### src/rtl/serial_frame_rx.sv
// Serial frame receiver: start bit, WIDTH data bits LSB first, even parity, stop bit.
// A completed frame is held in data_out/parity_err under a valid/ready handshake.
module serial_frame_rx #(
    parameter int unsigned WIDTH = 6
) (
    input  logic             clk,
    input  logic             reset,
    input  logic             si,
    input  logic             ready,
    output logic [WIDTH-1:0] data_out,
    output logic             valid,
    output logic             parity_err,
    output logic             framing_err,
    output logic             overrun,
    output logic             busy
);

    localparam int unsigned CNT_W = $clog2(WIDTH + 1);

    typedef enum logic [2:0] {
        S_IDLE,
        S_DATA,
        S_PARITY,
        S_STOP,
        S_WAIT_HIGH
    } state_t;

    state_t           r_state;
    state_t           w_state_nxt;
    logic [CNT_W-1:0] r_cnt;
    logic [CNT_W-1:0] w_cnt_nxt;
    logic [WIDTH-1:0] r_shift;
    logic [WIDTH-1:0] w_shift_nxt;
    logic [WIDTH-1:0] r_data;
    logic [WIDTH-1:0] w_data_nxt;
    logic             r_par;
    logic             w_par_nxt;
    logic             r_valid;
    logic             w_valid_nxt;
    logic             r_perr;
    logic             w_perr_nxt;
    logic             r_ferr;
    logic             w_ferr_nxt;
    logic             r_ovr;
    logic             w_ovr_nxt;
    logic             r_busy;
    logic             w_busy_nxt;
    logic             w_accept;

    // Downstream takes the held frame this edge.
    assign w_accept = r_valid & ready;

    // State and datapath registers with synchronous active-low reset.
    always_ff @(posedge clk) begin
        if (!reset) begin
            r_state <= S_IDLE;
            r_cnt   <= '0;
            r_shift <= '0;
            r_data  <= '0;
            r_par   <= 1'b0;
            r_valid <= 1'b0;
            r_perr  <= 1'b0;
            r_ferr  <= 1'b0;
            r_ovr   <= 1'b0;
            r_busy  <= 1'b0;
        end else begin
            r_state <= w_state_nxt;
            r_cnt   <= w_cnt_nxt;
            r_shift <= w_shift_nxt;
            r_data  <= w_data_nxt;
            r_par   <= w_par_nxt;
            r_valid <= w_valid_nxt;
            r_perr  <= w_perr_nxt;
            r_ferr  <= w_ferr_nxt;
            r_ovr   <= w_ovr_nxt;
            r_busy  <= w_busy_nxt;
        end
    end

    // Next-state and next-value logic for the frame FSM and output holding register.
    always_comb begin
        w_state_nxt = r_state;
        w_cnt_nxt   = r_cnt;
        w_shift_nxt = r_shift;
        w_data_nxt  = r_data;
        w_par_nxt   = r_par;
        w_perr_nxt  = r_perr;
        w_valid_nxt = r_valid & ~w_accept;
        w_ferr_nxt  = 1'b0;
        w_ovr_nxt   = 1'b0;

        case (r_state)
            S_IDLE: begin
                if (!si) begin
                    w_state_nxt = S_DATA;
                    w_cnt_nxt   = '0;
                end
            end
            S_DATA: begin
                // LSB arrives first, so shift in from the top.
                w_shift_nxt = {si, r_shift[WIDTH-1:1]};
                w_cnt_nxt   = r_cnt + CNT_W'(1);
                if (r_cnt == CNT_W'(WIDTH - 1)) begin
                    w_state_nxt = S_PARITY;
                end
            end
            S_PARITY: begin
                w_par_nxt   = si;
                w_state_nxt = S_STOP;
            end
            S_STOP: begin
                if (si) begin
                    w_state_nxt = S_IDLE;
                    // Load is allowed when the holding slot is empty or being emptied now.
                    if (!r_valid || ready) begin
                        w_data_nxt  = r_shift;
                        w_perr_nxt  = (^r_shift) ^ r_par;
                        w_valid_nxt = 1'b1;
                    end else begin
                        w_ovr_nxt = 1'b1;
                    end
                end else begin
                    w_ferr_nxt  = 1'b1;
                    w_state_nxt = S_WAIT_HIGH;
                end
            end
            S_WAIT_HIGH: begin
                // A line still low after a bad stop is not a new start bit.
                if (si) begin
                    w_state_nxt = S_IDLE;
                end
            end
            default: begin
                w_state_nxt = S_IDLE;
            end
        endcase

        w_busy_nxt = (w_state_nxt != S_IDLE);
    end

    assign data_out    = r_data;
    assign valid       = r_valid;
    assign parity_err  = r_perr;
    assign framing_err = r_ferr;
    assign overrun     = r_ovr;
    assign busy        = r_busy;

endmodule

### config.mk
export PLATFORM = asap7
export DESIGN_NAME = serial_frame_rx
export DESIGN_NICKNAME = d
export VERILOG_FILES = /design/src/rtl/serial_frame_rx.sv
export SDC_FILE = /design/constraint.sdc
export NUM_CORES = 1
export LEC_CHECK = 0
export BUFFER_PORTS_ARGS = -buffer_cell BUFx2_ASAP7_75t_R
export CAP_MARGIN = 5
export CORE_MARGIN = 1
export CORE_UTILIZATION = 61
export CORNER = TC
export DETAILED_ROUTE_END_ITERATION = 16
export GPL_ROUTABILITY_DRIVEN = 0
export PLACE_DENSITY = 0.81
export SKIP_CTS_REPAIR_TIMING = 1
export SLEW_MARGIN = 20
export SYNTH_ARGS = -nofsm -noshare
export SYNTH_HDL_FRONTEND = slang
export SYNTH_SLANG_ARGS = --single-unit
### constraint.sdc
# times in ps, capacitances in fF
create_clock -name clk -period 410 [get_ports clk]
set_input_delay 0 -clock clk [delete_from_list [all_inputs] [get_ports clk]]
set_output_delay 0 -clock clk [all_outputs]
set_load 2 [all_outputs]
==> impl_metrics.json, run 1 <==
{
  "async_reset_ff_share_pct": 0,
  "hold_path_class": "primary input to flop",
  "synth_comb_area_leader": "simple AND/OR/NAND/NOR gates",
  "dr.pass1.iters": 2,
  "synthXorXnorAreaFrac_pct": 6.02,
  "status": "complete, but fails checks",
  "grtUsagem3_pct": 11.3,
  "dieArea_um2": 50.7,
  "vias": 1004,
  "hold_start": "si",
  "wl_per_cell_um": 1.27,
  "worstSetupEndpointType": "flop",
  "finalCritPeriodShare_pct": 63.8,
  "place_area_um2": 17.2,
  "ys_types": 22,
  "rr_endpoint": "data_out[3]",
  "violations": "hold timing",
  "cts_tree": "built",
  "drt-initial-drc-count": 30,
  "synthAdderAreaFrac_pct": 0,
  "min_period_ps": 262,
  "dp_slack_ps": 152,
  "worstMarginPinSlew_ps": 119,
  "grt_pass1_wl_um": 377,
  "fin_nets": 147,
  "crit_path_start_kind": "flop",
  "clk_path_buf_depth": 2,
  "slew_headroom_pct": 62.8,
  "max-cap-violations": 0,
  "grt-busiest-layer": "M2",
  "dpl.hpwl_um": 164,
  "fmax_mhz": 3820,
  "hold_viol_final": 1,
  "setup_viol": 0,
  "syn-mean-instance-area_um2": 0.129,
  "cts.clk_slew.worst_paths_ps": 37,
  "mappedNetlistArea_um2": 16.0,
  "ys_ff_latch": 24,
  "holdPathEnd": "framing_err",
  "synth_compound_area_share_pct": 17.3,
  "diodes": 0,
  "grt-ovfl-total": 0,
  "wl_um": 225,
  "num_rows": 18,
  "first_global_vias": 881,
  "via_per_inst": 5.67,
  "clock_latency_ps": 48,
  "yosysSeqAreaShare_pct": 43.8,
  "r2r_slack_ps": 148,
  "min_path_cells": 4,
  "m2_usage_pct": 13.2,
  "die_h_um": 7.12,
  "rsz0062_at_grt": "false",
  "core_um2": 24.7,
  "syn_to_final_growth_pct": 12.1,
  "grtUsagem4_pct": 1.92,
  "skew_ps": 3.68,
  "powerDensity_nw_per_um2": 6590,
  "cp.required_ps": 446,
  "io_buffers": 14,
  "reg2reg_from": "r_state[2]",
  "grt_max_degree": 25,
  "p_leak_nw": 16.3,
  "synth_simple_gate_area_share_pct": 20.7,
  "syn-num-nets": 128,
  "start_util_pct": 64.8,
  "p_total_mw": 0.118,
  "io_pins": 15,
  "ant_nets": 0,
  "fin_ws_ps": 148,
  "grt_use_total_pct": 5.80,
  "fin_hold_ws_ps": -0.289,
  "cts_htree_levels": 1,
  "drive_above_1_share_pct": 41.1,
  "slew_violations": 0,
  "syn_inst": 124,
  "drc": 0,
  "die_w_um": 7.12,
  "cts_root_buf": "BUFx2",
  "numCtsBuffers": 3,
  "synth_warnings": 1,
  "fin_area_um2": 17.9,
  "ys.flop_type": "DFFHQNx1",
  "vdd.ir_drop.worst_mv": 2.68,
  "crit_path_max_fanout": 14,
  "clock-sinks": 24,
  "final.setup.tns_ps": 0,
  "worst-setup-path-type": "flop to flop",
  "arrival_ps": 298,
  "r2r_cells": 4
}
-- cell families (layout without fill, tap and decap cells) --
kind of cell,after synthesis,in the layout
XOR/XNOR,6,6
flip-flops,24,24
buffers and inverters,32,49
AO/OA/AOI/OAI,25,25
AND/OR/NAND/NOR,37,37
-- sequential cells by signal, indices dropped and copies added, names as in the netlist, 3 cells and up --
register and count:
data_out 6, r_cnt 3, r_shift 6, r_state 3
-- synth_stat cells, types with 2 or more instances --
library cell	number	area (um2)
AND4x1	2	0.204
XNOR2x2	5	0.802
BUFx2	3	0.219
AND3x1	6	0.525
DFFHQNx1	24	7.00
NAND2x1	16	1.40
OA211x2	15	1.75
AO21x1	2	0.175
NOR2x1	3	0.262
INVx1	25	1.09
OR3x1	2	0.175
AND2x2	5	0.437
BUFx6f	2	0.292
OA21x2	6	0.612
-- critical path, cell delays in order, from the launching register on --
cell,delay [ps]
DFFHQNx1,79
INVx1,22
OR5x1,92
NAND2x1,25
OA211x2,30
-- routing by layer --
| layer | wire length (um) | up-vias | share of wire (%) |
|---|---|---|---|
| M1 | - | 432 | - |
| M2 | 93 | 518 | 41 |
| M3 | 109 | 46 | 48 |
| M4 | 16 | 8 | 7.1 |
| M5 | 5 | 0 | 2.2 |
| M6 | 0 | 0 | 0 |
| M7 | 0 | - | 0 |
-- final cells by class --
cell class              count  area [um2]
multi-input cells          68        7.04
well taps                  36        1.05
repair buffers             21        1.53
flip-flops and latches     24        7.00
fillers                   140        6.74
clock buffers               3       0.219
inverters                  25        1.09
-- worst max-delay path by stage --
| stage | from | end | slack, ps | cells after the start |
|---|---|---|---|---|
| global placement | r_state[2] | data_out[2] | 159 | 4 |
| global route | r_state[2] | data_out[3] | 139 | 4 |
| finish | r_state[2] | data_out[3] | 148 | 4 |
| CTS | r_state[2] | data_out[3] | 151 | 4 |
| detailed placement | r_state[2] | data_out[3] | 152 | 4 |
| floorplan | r_state[2] | data_out[2] | 179 | 6 |
-- power by group --
part           internal [mW]  switching (mW)  total (mW)
Combinational         0.0101         0.00733      0.0175
Clock                0.00769          0.0191      0.0268
Sequential            0.0716         0.00230      0.0739
-- per-stage QoR --
stage               std cells  util [%]
global route              177      72.7
finish                    177      72.7
detailed placement        167      69.7
global placement          167      69.7
floorplan                 124         -
CTS                       170      70.6
-- cell usage in the layout (no fill, tap or decap), types with 3 or more instances in the layout --
master / count
AND3x1: 6
AND2x2: 5
BUFx2: 24
INVx1: 25
OA21x2: 6
OA211x2: 15
XNOR2x2: 5
NOR2x1: 3
NAND2x1: 16
DFFHQNx1: 24
Note: power is estimated with default switching activity, not from simulation.
==> run 2: changes to the inputs <==
CORE_UTILIZATION = 57   (was 61)
PLACE_DENSITY = 0.77   (was 0.81)
clock period = 265 ps   (was 410 ps; I/O delays follow)
==> run 2 against run 1 <==
  * Sequential share of layout area decreased by 0.75 points
  * Maximum frequency increased by 16%
  * Critical path depth unchanged
  * Clock power increased by 91%
  * Wire length decreased by 4.4%
  * The flow now finishes without violations
  * Sequential power increased by 54%
  * Flip-flop and latch count unchanged
  * Combinational power increased by 54%
  * Critical path type unchanged
  * Total power increased by 63%
  * Largest power group unchanged
==> impl_metrics.json, run 2 (synthesis gave the netlist of run 1 again) <==
{
  "cp_cell_sequence": "INVx1 > AND3x2 > AND4x1 > OA21x2",
  "vias": 1024,
  "setup_viol": 0,
  "hold_viol_final": 0,
  "arrival_ps": 268,
  "p_leak_nw": 16.8,
  "fin_hold_ws_ps": 6.54,
  "dieArea_um2": 53.2,
  "io_buffers": 14,
  "start_util_pct": 59.5,
  "cts_htree_levels": 1,
  "die_w_um": 7.30,
  "drc": 0,
  "skew_ps": 3.70,
  "final_cell_mix": "INVx1, DFFHQNx1, BUFx2",
  "clock-sinks": 24,
  "path_buf_inv": 1,
  "clock_latency_ps": 49,
  "final_cells": 182,
  "io_pins": 15,
  "fmax_mhz": 4450,
  "cp_slowest_cell": "DFFHQNx1",
  "grt_use_total_pct": 5.48,
  "cp.required_ps": 308,
  "m2_length_um": 87,
  "cts_root_buf": "BUFx2",
  "m4_length_um": 24,
  "rsz0062_at_grt": "false",
  "numCtsBuffers": 3,
  "ant_nets": 0,
  "wl_per_cell_um": 1.18,
  "grt_max_degree": 25,
  "slowest_delay_ps": 73,
  "cts.clk_slew.worst_paths_ps": 40,
  "drive_above_1_share_pct": 42.4,
  "core_um2": 26.9,
  "crit_path_max_fanout": 16,
  "clk_path_buf_depth": 2,
  "syn_to_final_growth_pct": 14.3,
  "worst-setup-path-type": "flop to flop",
  "layout_commonest_cell": "INVx1",
  "status": "completed",
  "drt-initial-drc-count": 30,
  "dpl.cell_count": 171,
  "max-cap-violations": 0,
  "cpLargestDelayFamily": "simple AND/OR/NAND/NOR gates",
  "worstMarginPinSlew_ps": 68.2,
  "dr.pass1.iters": 2,
  "fin_nets": 149,
  "grt_pass1_wl_um": 376,
  "powerDensity_nw_per_um2": 10500,
  "fill_cells": 153,
  "first_global_vias": 981,
  "hold_path_class": "primary input to flop",
  "die_h_um": 7.30,
  "cts_tree": "built",
  "via_per_inst": 5.63,
  "finalCritPeriodShare_pct": 84.8,
  "slew_headroom_pct": 78.7,
  "final.setup.tns_ps": 0,
  "wl_um": 215,
  "vdd.ir_drop.worst_mv": 5.13,
  "num_rows": 19,
  "worstSetupEndpointType": "flop",
  "grt-ovfl-total": 0,
  "crit_path_start_kind": "flop",
  "dpl.hpwl_um": 154,
  "diodes": 0,
  "min_period_ps": 225,
  "slew_violations": 0,
  "wl_m3_um": 97
}
## run 2: worst paths after layout
path	end	from	slack (ps)	cells after the start
worst max-delay path	r_state[1]	r_state[0]	40	4
worst min-delay path	framing_err	reset	7	3
worst max register to register	r_state[1]	r_state[0]	40	4
worst min register to register	parity_err	parity_err	82	2
## run 2: tightest hold or removal path: stages
cell	delay [ps]
BUFx2	15
BUFx2	36
AND3x1	25
## run 2: area by class of cell
type	instances	area (um2)	share of cell area [%]
Sequential cell	24	7.00	38.3
Clock buffer	4	0.335	1.83
Tap cell	38	1.11	6.06
Inverter	25	1.09	5.98
Multi-Input combinational cell	68	7.04	38.5
Timing Repair Buffer	23	1.71	9.33
## run 2: per-stage QoR
stage	area, um2	utilization [%]	power [mW]	setup slack, ps
2_1_floorplan	16.0	-	0.142	33.9
3_3_place_gp	17.4	64.9	0.145	44.4
3_5_place_dp	17.4	64.9	0.145	40.1
4_1_cts	17.8	66.1	0.191	40.7
5_1_grt	18.3	68.0	0.197	31.5
6_report	18.3	68.0	0.192	40.3
## run 2: power by group
part           internal (mW)  switching [mW]  total [mW]  leakage, nW
Clock                 0.0186          0.0326      0.0512        0.341
Combinational         0.0157          0.0113      0.0270         11.2
Sequential             0.111         0.00356       0.114         5.31
Total                  0.145          0.0474       0.192         16.8
## run 2: metal layers
metal,vias up,share of wire (%),track usage (%)
M4,8,11,2.36
M2,532,40,11.6
M5,0,2.3,2.24
M1,437,-,-
M7,-,0,0
M6,0,0,0
M3,47,45,10.7
